## config.mk

```make
export PLATFORM = ihp-sg13g2
export DESIGN_NAME = vec_mem_seq
export DESIGN_NICKNAME = d
export VERILOG_FILES = /design/src/rtl/vec_pkg.sv /design/src/rtl/vec_lane_pack.sv /design/src/rtl/vec_mem_seq.sv
export SDC_FILE = /design/constraint.sdc
export NUM_CORES = 1
export LEC_CHECK = 0
export ABC_AREA = 0
export BUFFER_PORTS_ARGS = -buffer_cell sg13g2_buf_1
export CORE_MARGIN = 18
export CORE_UTILIZATION = 31
export CTS_BUF_LIST = sg13g2_buf_16
export CTS_CLUSTER_DIAMETER = 120
export CTS_CLUSTER_SIZE = 6
export DETAILED_ROUTE_END_ITERATION = 8
export PLACE_DENSITY = 0.59
export SYNTH_ARGS = -nofsm -noshare
export SYNTH_HDL_FRONTEND = slang
export SYNTH_HIERARCHICAL = 1
export SYNTH_SLANG_ARGS = --single-unit
```

## constraint.sdc

```tcl
create_clock -name clock -period 1.2 [get_ports clock]
set_input_delay 0.06 -clock clock [delete_from_list [all_inputs] [get_ports clock]]
set_output_delay 0.06 -clock clock [all_outputs]
set_load 0.005 [all_outputs]
```

## src/rtl/vec_pkg.sv

```systemverilog
// Shared constants, state encoding and lane helper for the vector memory sequencer.
package vec_pkg;

   localparam int LANES  = 4;
   localparam int DATA_W = 8;
   localparam int ADDR_W = 8;
   localparam int VEC_W  = LANES * DATA_W;

   typedef enum logic [1:0] {
      IDLE  = 2'd0,
      RUN   = 2'd1,
      DRAIN = 2'd2,
      DONE  = 2'd3
   } vms_state_t;

   // Low bit of lane idx within the vector; lane 0 sits in the top byte.
   function automatic logic [4:0] lane_slice(input logic [1:0] idx);
      return 5'((31 - 8 * int'(idx)) - 7);
   endfunction

endpackage

```

## src/rtl/vec_lane_pack.sv

```systemverilog
// Four-lane byte capture register; writes one selected lane per enabled cycle.
module vec_lane_pack
   import vec_pkg::*;
(
   input  logic              clock,
   input  logic              reset,
   input  logic              cap_en,
   input  logic [1:0]        lane_idx,
   input  logic [DATA_W-1:0] lane_byte,
   output logic [VEC_W-1:0]  vec
);

   always_ff @(posedge clock or negedge reset) begin
      if (!reset) begin
         vec <= '0;
      end else if (cap_en) begin
         vec[lane_slice(lane_idx) +: DATA_W] <= lane_byte;
      end
   end

endmodule

```

## src/rtl/vec_mem_seq.sv

```systemverilog
// Vector load/store sequencer: 4 byte accesses per 32-bit vector.
// Optional macro VEC_MEM_SEQ_STRIDE_EN adds a per-transfer lane address stride.
//
// state | meaning
// IDLE  | waiting for start; latches op, base, wdata (and stride)
// RUN   | four memory cycles, idx = 0..3
// DRAIN | load only: capture last read byte, no memory enables
// DONE  | one-cycle done pulse, rdata_valid for loads
module vec_mem_seq
   import vec_pkg::*;
(
   input  logic              clock,
   input  logic              reset,
   input  logic              start,
   input  logic              op_store,
   input  logic [ADDR_W-1:0] base_addr,
   input  logic [VEC_W-1:0]  wdata,
`ifdef VEC_MEM_SEQ_STRIDE_EN
   input  logic [2:0]        stride,
`endif
   output logic              busy,
   output logic              done,
   output logic [ADDR_W-1:0] mem_addr,
   output logic              mem_rden,
   output logic              mem_wren,
   output logic [DATA_W-1:0] mem_data,
   input  logic [DATA_W-1:0] mem_q,
   output logic [VEC_W-1:0]  rdata,
   output logic              rdata_valid
);

   vms_state_t        state, state_nxt;
   logic [1:0]        idx;
   logic              op_q;
   logic [ADDR_W-1:0] base_q;
   logic [VEC_W-1:0]  wdata_q;
   logic [ADDR_W-1:0] lane_off;
   logic              cap_en;
   logic [1:0]        cap_idx;
   logic              accept;

`ifdef VEC_MEM_SEQ_STRIDE_EN
   logic [2:0]        stride_q;
`else
   localparam logic [2:0] stride_q = 3'd1;
`endif

   assign accept   = (state == IDLE) && start;
   assign lane_off = ADDR_W'(idx) * ADDR_W'(stride_q);

   always_ff @(posedge clock or negedge reset) begin
      if (!reset) begin
         state   <= IDLE;
         idx     <= 2'd0;
         op_q    <= 1'b0;
         base_q  <= '0;
         wdata_q <= '0;
`ifdef VEC_MEM_SEQ_STRIDE_EN
         stride_q <= 3'd0;
`endif
      end else begin
         state <= state_nxt;
         if (accept) begin
            idx     <= 2'd0;
            op_q    <= op_store;
            base_q  <= base_addr;
            wdata_q <= wdata;
`ifdef VEC_MEM_SEQ_STRIDE_EN
            stride_q <= stride;
`endif
         end else if (state == RUN) begin
            idx <= idx + 2'd1;
         end
      end
   end

   always_comb begin
      state_nxt   = state;
      busy        = (state != IDLE);
      done        = 1'b0;
      rdata_valid = 1'b0;
      mem_addr    = '0;
      mem_rden    = 1'b0;
      mem_wren    = 1'b0;
      mem_data    = '0;
      cap_en      = 1'b0;
      cap_idx     = idx - 2'd1;
      case (state)
         IDLE: begin
            if (start) state_nxt = RUN;
         end
         RUN: begin
            mem_addr = base_q + lane_off;
            mem_rden = ~op_q;
            mem_wren = op_q;
            if (op_q) mem_data = wdata_q[lane_slice(idx) +: DATA_W];
            // read data lags the address by one cycle, so lane idx-1 lands now
            cap_en = ~op_q && (idx != 2'd0);
            if (idx == 2'd3) state_nxt = op_q ? DONE : DRAIN;
         end
         DRAIN: begin
            cap_en    = 1'b1;
            cap_idx   = 2'd3;
            state_nxt = DONE;
         end
         DONE: begin
            done        = 1'b1;
            rdata_valid = ~op_q;
            state_nxt   = IDLE;
         end
         default: state_nxt = IDLE;
      endcase
   end

   vec_lane_pack u_lane_pack (
      .clock     (clock),
      .reset     (reset),
      .cap_en    (cap_en),
      .lane_idx  (cap_idx),
      .lane_byte (mem_q),
      .vec       (rdata)
   );

endmodule

```

==> results of run 1 <==
cells in the mapped netlist (all sizes together):
library cell	n	area share
dfrbpq	77	0.59
mux2	74	0.21
buf	12	0.047
nor2b	10	0.014
o21ai	10	0.014
mux4	8	0.047
nor2	8	0.0090
a21oi	7	0.011
nand2	7	0.0079
inv	6	0.0068
nand3	4	0.0056
or3	4	0.0079
xnor2	4	0.0090
nand2b	3	0.0042
nor3	3	0.0065
and2	2	0.0028
or2	2	0.0028
a21o	1	0.0020
and3	1	0.0020
nand4	1	0.0017
xor2	1	0.0023
cell type report:
class / instances / area (um2)
clock inverters: 15 / 81.6
fillers: 1202 / 11900
inverters: 6 / 43.5
clock buffers: 17 / 771
multi-input cells: 150 / 2330
repair buffers: 142 / 1170
flip-flops and latches: 77 / 3780
kinds of logic after synthesis:
kind of cell | count (synthesis)
multiplexers | 82
flip-flops | 77
AND/OR/NAND/NOR | 45
AO/OA/AOI/OAI | 18
buffers and inverters | 18
XOR/XNOR | 5
metrics by stage:
step                      power [mW]  instances  area, um2  hold WS (ns)  setup TNS (ns)
after CTS                       12.2        406       8110        0.0256         -0.0278
after global placement          9.04        373       7230         0.250               0
after global routing            12.7        407       8180        0.0153          -0.119
final                           12.1        407       8180        0.0366               0
after detailed placement        9.10        373       7230         0.251               0
after floorplan                 8.11        245       6440         0.157               0
critical path, cell delays in order (launching register included):
cell             delay (ns)
sg13g2_dfrbpq_2        0.23
sg13g2_buf_2           0.13
sg13g2_buf_4           0.13
sg13g2_mux4_1          0.23
sg13g2_nor2b_1         0.08
sg13g2_buf_1           0.08
state kept, by name, summed over array words and instances (netlist names):
register	flops
u_lane_pack/vec	32
state	2
wdata_q	32
op_q	1
idx	2
base_q	8
per-layer routing:
layer,up-vias,track usage
Metal1,1255,-
Metal2,1062,0.119
Metal3,14,0.0933
Metal4,0,0
Metal5,-,0
report_power, final:
group | switching [mW] | internal [mW]
Combinational | 1.32 | 2.03
Sequential | 0.510 | 5.28
Clock | 0.902 | 2.08
final timing paths:
| check | from | endpoint | depth (start not counted) |
|---|---|---|---|
| max in group asynchronous | reset | u_lane_pack/vec[2]$_DFFE_PN0P_ | 3 |
| hold / removal | wdata[13] | wdata_q[13]$_DFFE_PN0P_ | 2 |
| min in group asynchronous | reset | idx[1]$_DFFE_PN0P_ | 2 |
| setup / recovery | idx[0]$_DFFE_PN0P_ | mem_data[0] | 5 |
| hold reg to reg | wdata_q[13]$_DFFE_PN0P_ | wdata_q[13]$_DFFE_PN0P_ | 1 |
| setup reg to reg | state[1]$_DFFE_PN0P_ | u_lane_pack/vec[21]$_DFFE_PN0P_ | 8 |
repair_timing:
item	in CTS	in global routing
endpoints found under the setup margin	10	29
pin swaps	0	4
setup buffers	1	1
hold endpoints to repair	0	0
gates resized for setup	6	15
hold buffers	0	0
==> metrics.md, run 1 <==
| Metric | Value |
|---|---|
| Post-detailed-route DRC marker count | 0 |
| Slew margin rel. | 0.908 |
| Count of endpoints failing hold in the final timing report | 0 |
| Share of the yosys chip area belonging to registers | 0.587 |
| Total of flip-flops plus latches after synthesis | between 70 and 80 |
| Data required, critical path | 1.14 ns |
| Run status | complete, but fails checks |
| Worst slack, placed | roughly 0.084 ns |
| Leak Pwr | approximately 810 nW |
| Via count of the first global-routing pass | around 2.6k |
| Detailed-routing wirelength on Metal2 | between 6000 and 7000 um |
| Clock period minus worst slack | ~1.1 ns |
| Routed WL per cell | ~30 um |
| Amount of wire on Metal4 after detailed routing | roughly 96 um |
| Clock slew at the register clock pins of the worst setup and hold paths | around 0.020 ns |
| Number of buffers between clock root and the deepest sink | 2 |
| Metal3 WL | approximately 6300 um |
| Number of DRC markers in iteration 0 | 79 |
| XOR/XNOR share of the synthesized area | 0.0113 |
| GRT Total Usage | 0.0524 |
| Simple-gate portion of the synthesized area | 0.0647 |
| Synthesized area divided by synthesized cell count | 26.2 um2 |
| Failing checks | max-fanout violations |
| Number of violations of the max-capacitance limit | 0 |
| Cell area after synthesis | about 6400 um2 |
| Final Setup Violations | 0 |
| Standard cell core area | between 20,000 and 25,000 um2 |
| Count of different cell masters after synthesis | 27 |
| Category of the worst setup path capture point | primary output |
| Achievable frequency | roughly 0.87 GHz |
| HPWL after detailed placement | 9840 um |
| Highest fanout seen on the critical path | 8 |
| Multiplexer fraction of the synthesized cell area | 0.256 |
| Die span in x | between 150 and 200 um |
| Worst setup SP type | flip-flop |
| Syn Nets | 297 |
| Worst setup slack after layout | roughly 0.05 ns |
| RSZ-0062 raised after global routing | true |
| Peak ir drop on the vdd network | 16.3 mV |
| WS Path Type | reg2out |
| Final nets | around 450 |
| Arrival @ worst endpoint | approximately 1.1 ns |
| Wire length of the first global-routing pass | about 19,000 um |
| Vias/cell | around 5.7 |
| Initial core utilization | 0.320 |
| Final global-route overflow total | 0 |
| Last weighted congestion value of the routability-driven placer | 0.541 |
| Area overhead of the layout relative to synthesis | 27.3% |
| Standard-cell row count | 37 |
| Count of warnings emitted by yosys | 4 |
| Worst-case register-to-register setup slack | ~0.12 ns |
| Total length of routed wires | about 12,000 um |
| Tightest Hold Check Type | in2reg |
| IO Port Bufs | between 100 and 150 |
| Final core utilization | 0.407 |
| Clock tree from TritonCTS | done |
| Max-fanout violation count | 1 |
| Crit share post-route | 0.958 |
| Slew at the pin with the worst max-slew slack | approximately 0.23 ns |
| Proportion of layout cells with a drive suffix above 1 | 0.135 |
| Clock insertion delay at the later pin of the skew report | ~0.21 ns |
| Leading cell types in the layout, fill and taps excluded | sg13g2_buf_1, sg13g2_mux2_1, sg13g2_dfrbpq_1 |
| Top Metal Used | Metal4 |
| Antenna violations before repair | 0 |
| Initial DRT Pass Iterations | 4 |
| I/O pin cnt | between 100 and 150 |
| Number of buffers created by CTS | 17 |
| Fraction of the mapped netlist area in compound gates | 0.0268 |
| Maximum number of pins on one net before global-route repair | 17 |
| Overall die height | 180 um |
| Most common library cell in the layout ignoring fill and taps | sg13g2_buf_1 |
| Number of pins exceeding their max-slew limit in the final report | 0 |
| Worst clock skew | 0.00660 ns |
| Clock root cell | sg13g2_buf_16 |
| Dominant combinational cell family by area after synthesis | multiplexers |
| Number of antenna diodes | 0 |
| Number of routed nets with antenna violations | 0 |
| Tapcell Cnt | 0 |
| DIE AREA | around 32,000 um2 |
| Count of mapped cells out of synthesis | around 250 |
| Pwr/cell area | between 1000 and 1500 nW/um2 |
| H-Tree Level Count | 4 |
| Vias | roughly 2.3k |
| Clk sinks | 77 |
Note: power is estimated with default switching activity, not from simulation.
==> run 2: changes to the inputs <==
--- a/config.mk
+++ b/config.mk
@@ -7,13 +7,14 @@
 export LEC_CHECK = 0
 export ABC_AREA = 0
 export BUFFER_PORTS_ARGS = -buffer_cell sg13g2_buf_1
+export CORE_ASPECT_RATIO = 0.9
 export CORE_MARGIN = 18
-export CORE_UTILIZATION = 31
+export CORE_UTILIZATION = 40
 export CTS_BUF_LIST = sg13g2_buf_16
 export CTS_CLUSTER_DIAMETER = 120
 export CTS_CLUSTER_SIZE = 6
 export DETAILED_ROUTE_END_ITERATION = 8
-export PLACE_DENSITY = 0.59
+export PLACE_DENSITY = 0.72
 export SYNTH_ARGS = -nofsm -noshare
 export SYNTH_HDL_FRONTEND = slang
 export SYNTH_HIERARCHICAL = 1
==> run 2 against run 1 <==
The run still ends with max-fanout violations unresolved. Worst setup slack better by 0.020 ns. Sequential share of layout area is 0.35 points lower. Worst hold slack hardly changed. Core utilization is 12 points higher. Global-route usage is 1.3 points higher. Largest cell class unchanged. Largest power group unchanged.
==> metrics.md, run 2 (synthesized netlist as in run 1, its figures left out) <==
| Metric | Value |
|---|---|
| Run status | complete, but fails checks |
| Failing checks | max-fanout violations |
| Cts hold-fix bufs | 0 (unchanged) |
| Number of buffers created by CTS | 17 (unchanged) |
| Worst setup SP type | flip-flop |
| Overall die height | 156 um (-13%) |
| GRT Total Usage | 0.0654 (+0.0130) |
| Maximum number of pins on one net before global-route repair | 17 (unchanged) |
| Slew at the pin with the worst max-slew slack | 0.220 ns (-0.0106 ns) |
| Count of non-filler cells in the finished layout | 414 (+1.7%) |
| Achievable frequency | 0.885 GHz (+1.8%) |
| Post-detailed-route DRC marker count | 0 (unchanged) |
| Final nets | 453 (+1.6%) |
| Leading cell types in the layout, fill and taps excluded | sg13g2_buf_1, sg13g2_mux2_1, sg13g2_dfrbpq_1 |
| Reg2reg end | u_lane_pack/vec[5]$_DFFE_PN0P_ |
| Arrival @ worst endpoint | 1.22 ns (+0.13 ns) |
| Clock period minus worst slack | 1.13 ns (-0.0200 ns) |
| Die span in x | 170 um (-5.8%) |
| Most common library cell in the layout ignoring fill and taps | sg13g2_buf_1 |
| DIE AREA | 26,500 um2 (-18%) |
| Last weighted congestion value of the routability-driven placer | 0.491 (-9.2%) |
| Via count of the first global-routing pass | 2,580 (-2.1%) |
| Fraction of power consumed by combinational cells | 0.284 (+0.008) |
| Net switching share of the total power | 0.226 (+0.00116) |
| Final global-route overflow total | 0 (unchanged) |
| Seq pwr share | 0.474 (-0.004) |
| Standard-cell row count | 31 (-16%) |
| Number of pins exceeding their max-slew limit in the final report | 0 (unchanged) |
| I/O pin cnt | 105 (unchanged) |
| Leak Pwr | 521 nW (-35%) |
| Pwr/cell area | 1480 nW/um2 (-0.25%) |
| Vias/cell | 5.73 (about the same) |
| Number of antenna diodes | 0 (unchanged) |
| Number of buffers between clock root and the deepest sink | 2 (unchanged) |
| Wire length of the first global-routing pass | 18,900 um (+1.0%) |
| Routed WL per cell | 30.0 um (-1.5%) |
| Proportion of layout cells with a drive suffix above 1 | 0.121 (-0.0144) |
| RSZ-0062 raised after global routing | true |
| Peak ir drop on the vdd network | 8.98 mV (-45%) |
| Worst-case register-to-register setup slack | 0.07 ns (-0.05 ns) |
| H-Tree Level Count | 4 (unchanged) |
| Launch instance of the worst register-to-register path | idx[0]$_DFFE_PN0P_ |
| Category of the worst setup path capture point | flip-flop |
| Number of violations of the max-capacitance limit | 0 (unchanged) |
| Launch point of the worst hold path | op_store |
| Number of routed nets with antenna violations | 0 (unchanged) |
| Clock insertion delay at the later pin of the skew report | 0.21 ns (about the same) |
| Antenna violations before repair | 0 (unchanged) |
| Clock root cell | sg13g2_buf_16 |
| WS Path Type | reg2reg |
| Clock slew at the register clock pins of the worst setup and hold paths | 0.02 ns (about the same) |
| Crit share post-route | 0.941 (-0.0167) |
| Slew margin rel. | 0.912 (+0.00423) |
| Number of DRC markers in iteration 0 | 93 (+18%) |
| Tapcell Cnt | 0 (unchanged) |
| Worst Hold Depth | 2 (unchanged) |
| Clock network fraction of total power | 0.242 (-0.004) |
| Highest fanout seen on the critical path | 8 (unchanged) |
| Area overhead of the layout relative to synthesis | 28.2% |
| HPWL after detailed placement | 9760 um (-0.82%) |
| Tightest Hold Check Type | in2reg |
| Clk sinks | 77 (unchanged) |
| Clock tree from TritonCTS | done |
| IO Port Bufs | 104 (unchanged) |
| Summed negative setup slack over all endpoints | 0 ns (unchanged) |
| Internal | 9.42 mW (+0.36%) |
| Max-fanout violation count | 1 (unchanged) |
| Count of endpoints failing hold in the final timing report | 0 (unchanged) |
| Cell count after placement | 380 (+1.9%) |
| Data required, critical path | 1.29 ns (+0.15 ns) |
| Total length of routed wires | 12,400 um (+0.19%) |
| Worst clock skew | 0.00641 ns (-0.000190 ns) |
| Number of cell instances on the worst register-to-register path | 7 (-1) |
| Vias | 2,371 (+1.7%) |
| Final Setup Violations | 0 (unchanged) |
| Net Sw Power | 2.76 mW (+1.0%) |
| Initial core utilization | 0.412 (+0.0923) |
| Hold Path End | op_q$_DFFE_PN0P_ |
| Initial DRT Pass Iterations | 4 (unchanged) |
| Largest registers | u_lane_pack/vec x32, wdata_q x32, base_q x8 |
| Standard cell core area | 15,600 um2 (-22%) |
## run 2: per-layer routing
layer,vias to the layer above,wire length [um],global-route usage
Metal1,1273,-,-
Metal2,1074,7510,0.180
Metal3,24,4850,0.0924
Metal4,0,83,0
Metal5,-,0,0
## run 2: what timing repair did
item	CTS	global route
endpoints found under the setup margin	19	49
gates cloned	0	0
pin swaps	1	3
setup buffers	1	2
resized for setup	6	13
## run 2: area by class of cell
type                            count  area, um2
Fill cell                         844       7340
Sequential cell                    77       3780
Multi-Input combinational cell    150       2330
Timing Repair Buffer              149       1230
Clock buffer                       17        771
Clock inverter                     15       81.6
Inverter                            6       43.5
## run 2: how the worst max path moves through the flow
stage,slack (ns),depth (start not counted),end,startpoint
after CTS,0.0003,5,mem_addr[7],base_q[4]$_DFFE_PN0P_
after floorplan,0.006,7,u_lane_pack/vec[24]$_DFFE_PN0P_,state[1]$_DFFE_PN0P_
after detailed placement,-0.03,6,u_lane_pack/vec[12]$_DFFE_PN0P_,state[1]$_DFFE_PN0P_
final,0.07,7,u_lane_pack/vec[5]$_DFFE_PN0P_,idx[0]$_DFFE_PN0P_
after global routing,-0.02,5,mem_addr[7],base_q[3]$_DFFE_PN0P_
after global placement,0.04,6,u_lane_pack/vec[13]$_DFFE_PN0P_,state[1]$_DFFE_PN0P_
## run 2: power by group through the flow
| stage | sequential [mW] | clock (mW) | combinational, mW |
|---|---|---|---|
| floorplan | 5.65 | 0 | 2.45 |
| global placement | 5.75 | 0 | 3.30 |
| detailed placement | 5.80 | 0 | 3.37 |
| CTS | 5.79 | 2.99 | 3.44 |
| global route | 5.91 | 3.07 | 3.78 |
| finish | 5.78 | 2.95 | 3.46 |
## run 2: stage by stage
step           power (mW)  setup slack [ns]  utilization  instance area [um2]  hold WS [ns]
2_1_floorplan        8.11           0.00626            -                 6440         0.157
3_3_place_gp         9.06            0.0353        0.467                 7280         0.250
3_5_place_dp         9.17           -0.0262        0.467                 7280         0.251
4_1_cts              12.2          0.000273        0.525                 8170        0.0132
5_1_grt              12.8           -0.0195        0.529                 8240        0.0207
6_report             12.2            0.0704        0.529                 8240        0.0364
## run 2: worst max-delay path: stages, from the launching register on
cell and delay, ns:
sg13g2_dfrbpq_2 0.22, sg13g2_buf_1 0.09, sg13g2_xor2_1 0.12, sg13g2_nand2_2 0.07, sg13g2_buf_1 0.11, sg13g2_nand3_1 0.06
sg13g2_buf_4 0.15, sg13g2_mux2_1 0.18
==> run 3: changes to the inputs <==
--- a/config.mk
+++ b/config.mk
@@ -14,6 +14,7 @@
 export CTS_CLUSTER_DIAMETER = 120
 export CTS_CLUSTER_SIZE = 6
 export DETAILED_ROUTE_END_ITERATION = 8
+export GPL_TIMING_DRIVEN = 0
 export PLACE_DENSITY = 0.72
 export SYNTH_ARGS = -nofsm -noshare
 export SYNTH_HDL_FRONTEND = slang
==> run 3 against run 2 <==
The flow still finishes with violations (max-fanout violations). Critical endpoint is now u_lane_pack/vec[10]$_DFFE_PN0P_. Critical path depth is 1 higher. Maximum frequency is 0.76% lower. Via count is 1.3% higher.
==> metrics.md, run 3 (synthesized netlist as in run 1, its figures left out) <==
| Metric | Value |
|---|---|
| Run status | complete, but fails checks |
| Failing checks | max-fanout violations |
| Slew at the pin with the worst max-slew slack | 0.244 ns (+0.0244 ns) |
| Number of routed nets with antenna violations | 0 (unchanged) |
| Leading cell types in the layout, fill and taps excluded | sg13g2_buf_1, sg13g2_mux2_1, sg13g2_dfrbpq_1 |
| RSZ-0062 raised after global routing | false |
| Arrival @ worst endpoint | 1.24 ns (+0.02 ns) |
| Worst setup SP type | flip-flop |
| Clock tree from TritonCTS | done |
| Die span in x | 170 um (unchanged) |
| Global Route Metal3 Usage | 0.0990 (+0.00661) |
| Last weighted congestion value of the routability-driven placer | 0.490 (-0.24%) |
| Final nets | 454 (+0.22%) |
| Crit share post-route | 0.949 (+0.00725) |
| Wire length of the first global-routing pass | 19,700 um (+4.4%) |
| Metal2 track demand over resource in global routing | 0.185 (+0.00541) |
| Tapcell Cnt | 0 (unchanged) |
| Peak ir drop on the vdd network | 20.8 mV (+130%) |
| Worst setup slack after layout | 0.0617 ns (-0.00870 ns) |
| Most congested layer reported by global routing | Metal2 |
| Total power draw | 12.6 mW (+3.5%) |
| IO Port Bufs | 104 (unchanged) |
| Final Setup Violations | 0 (unchanged) |
| Number of DRC markers in iteration 0 | 128 (+38%) |
| Cell count after placement | 371 (-2.4%) |
| Area overhead of the layout relative to synthesis | 33.1% |
| HPWL after detailed placement | 10,000 um (+2.6%) |
| Vias/cell | 5.79 (+1.0%) |
| Most common library cell in the layout ignoring fill and taps | sg13g2_buf_1 |
| Category of the worst setup path capture point | flip-flop |
| Worst slack, placed | -0.755 ns (-0.729 ns) |
| Largest registers | u_lane_pack/vec x32, wdata_q x32, base_q x8 |
| Number of cell instances on the worst register-to-register path | 8 (+1) |
| I/O pin cnt | 105 (unchanged) |
| WS Path Type | reg2reg |
| Reg2reg end | u_lane_pack/vec[10]$_DFFE_PN0P_ |
| Metal4 track utilization from global routing | 0 (unchanged) |
| Net switching share of the total power | 0.225 (-0.00136) |
| Pwr/cell area | 1470 nW/um2 (-0.28%) |
| Initial core utilization | 0.412 (unchanged) |
| Count of non-filler cells in the finished layout | 415 (+0.24%) |
| Worst-case register-to-register setup slack | 0.06 ns (about the same) |
| Count of endpoints failing hold in the final timing report | 0 (unchanged) |
| Max-fanout violation count | 1 (unchanged) |
| Number of buffers between clock root and the deepest sink | 2 (unchanged) |
| Critical path endpoint | u_lane_pack/vec[10]$_DFFE_PN0P_ |
| Worst clock skew | 0.0152 ns (+0.00883 ns) |
| Number of violations of the max-capacitance limit | 0 (unchanged) |
| Maximum number of pins on one net before global-route repair | 17 (unchanged) |
| Slew margin rel. | 0.903 (-0.00972) |
| Standard cell core area | 15,600 um2 (unchanged) |
| Leak Pwr | 519 nW (-0.42%) |
| Clk sinks | 77 (unchanged) |
| Clock period minus worst slack | 1.14 ns (+0.00870 ns) |
| Launch instance of the worst register-to-register path | idx[1]$_DFFE_PN0P_ |
| Crit path launch | idx[1]$_DFFE_PN0P_ |
| Clock insertion delay at the later pin of the skew report | 0.22 ns (about the same) |
| DIE AREA | 26,500 um2 (unchanged) |
| Net Sw Power | 2.84 mW (+2.9%) |
| Tightest Hold Check Type | in2reg |
| Clock network fraction of total power | 0.234 (-0.008) |
| Proportion of layout cells with a drive suffix above 1 | 0.140 (+0.0190) |
| Number of buffers created by CTS | 17 (unchanged) |
| Number of antenna diodes | 0 (unchanged) |
| Highest fanout seen on the critical path | 8 (unchanged) |
| Initial DRT Pass Iterations | 4 (unchanged) |
| Internal | 9.77 mW (+3.7%) |
| Post-detailed-route DRC marker count | 0 (unchanged) |
| Fraction of power consumed by combinational cells | 0.309 (+0.025) |
| Clock slew at the register clock pins of the worst setup and hold paths | 0.02 ns (about the same) |
| Total length of routed wires | 12,800 um (+2.7%) |
| Routed WL per cell | 30.8 um (+2.5%) |
| H-Tree Level Count | 4 (unchanged) |
| GRT Total Usage | 0.0684 (+0.00306) |
| Overall die height | 156 um (unchanged) |
| Standard-cell row count | 31 (unchanged) |
| Seq pwr share | 0.457 (-0.017) |
| Final global-route overflow total | 0 (unchanged) |
| Clock root cell | sg13g2_buf_16 |
| Number of pins exceeding their max-slew limit in the final report | 0 (unchanged) |
| Via count of the first global-routing pass | 2,659 (+3.1%) |
| Antenna violations before repair | 0 (unchanged) |
| Data required, critical path | 1.30 ns (about the same) |
| Achievable frequency | 0.878 GHz (-0.76%) |
| Vias | 2,401 (+1.3%) |
run 3: cell types whose count changed in the layout (fill, tap and decap cells not counted), moves of 2 or more:
cell / previous run / this run
sg13g2_dfrbpq_1: 71 / 74
sg13g2_buf_8: 5 / 7
sg13g2_dfrbpq_2: 6 / 3
sg13g2_buf_4: 8 / 5
sg13g2_buf_16: 17 / 24
sg13g2_buf_1: 131 / 124
sg13g2_dlygate4sd3_1: 0 / 2
run 3: timing repair:
item | CTS | global route
hold buffers | 0 | 2
pin swaps | 4 | 4
endpoints found under the hold margin | 0 | 2
gates resized for setup | 25 | 12
endpoints found under the setup margin | 60 | 73
setup buffers | 8 | 5
cloned | 0 | 0
run 3: worst min path at each step:
stage                       from                       to  slack, ns  cells past startpoint
floorplan                  reset    base_q[0]$_DFFE_PN0P_       0.16                      0
global placement        wdata[0]   wdata_q[0]$_DFFE_PN0P_       0.25                      2
detailed placement  base_addr[3]    base_q[3]$_DFFE_PN0P_       0.25                      2
CTS                    wdata[21]  wdata_q[21]$_DFFE_PN0P_       0.02                      2
global route        base_addr[7]    base_q[7]$_DFFE_PN0P_       0.01                      2
finish                 wdata[22]  wdata_q[22]$_DFFE_PN0P_       0.04                      2
run 3: final cells by class:
cell class	count	area, um2
fillers	787	7030
flip-flops and latches	77	3780
multi-input cells	150	2340
repair buffers	140	1190
clock buffers	17	771
plain buffers	10	341
clock inverters	15	81.6
inverters	6	43.5
run 3: through the flow:
stage                     utilization  hold WS, ns  instance area, um2  TNS [ns]
after floorplan                     -        0.157                6440         0
after global placement          0.462        0.250                7190    -76.08
after detailed placement        0.472        0.251                7350    -23.75
after CTS                       0.544       0.0174                8480  -0.00676
after global routing            0.549      0.00975                8550         0
final                           0.549       0.0362                8550         0
run 3: power groups by stage:
stage               sequential (mW)  combinational, mW  clock, mW
floorplan                      5.65               2.45          0
global route                   5.88               4.25       3.10
CTS                            5.77               3.93       3.00
finish                         5.76               3.90       2.95
detailed placement             5.78               3.54          0
global placement               5.76               3.39          0
run 3: critical path, stage by stage, from the launching register on:
cell             delay [ns]
sg13g2_dfrbpq_1        0.18
sg13g2_buf_8           0.08
sg13g2_buf_4           0.09
sg13g2_buf_8           0.09
sg13g2_xor2_1          0.11
sg13g2_nand2_2         0.09
sg13g2_nand3_1         0.07
sg13g2_buf_4           0.14
sg13g2_mux2_1          0.18
run 3: routing by layer:
metal / share of wire / routed length (um)
Metal5: 0 / 0
Metal2: 0.59 / 7580
Metal4: 0.0070 / 90
Metal3: 0.40 / 5110
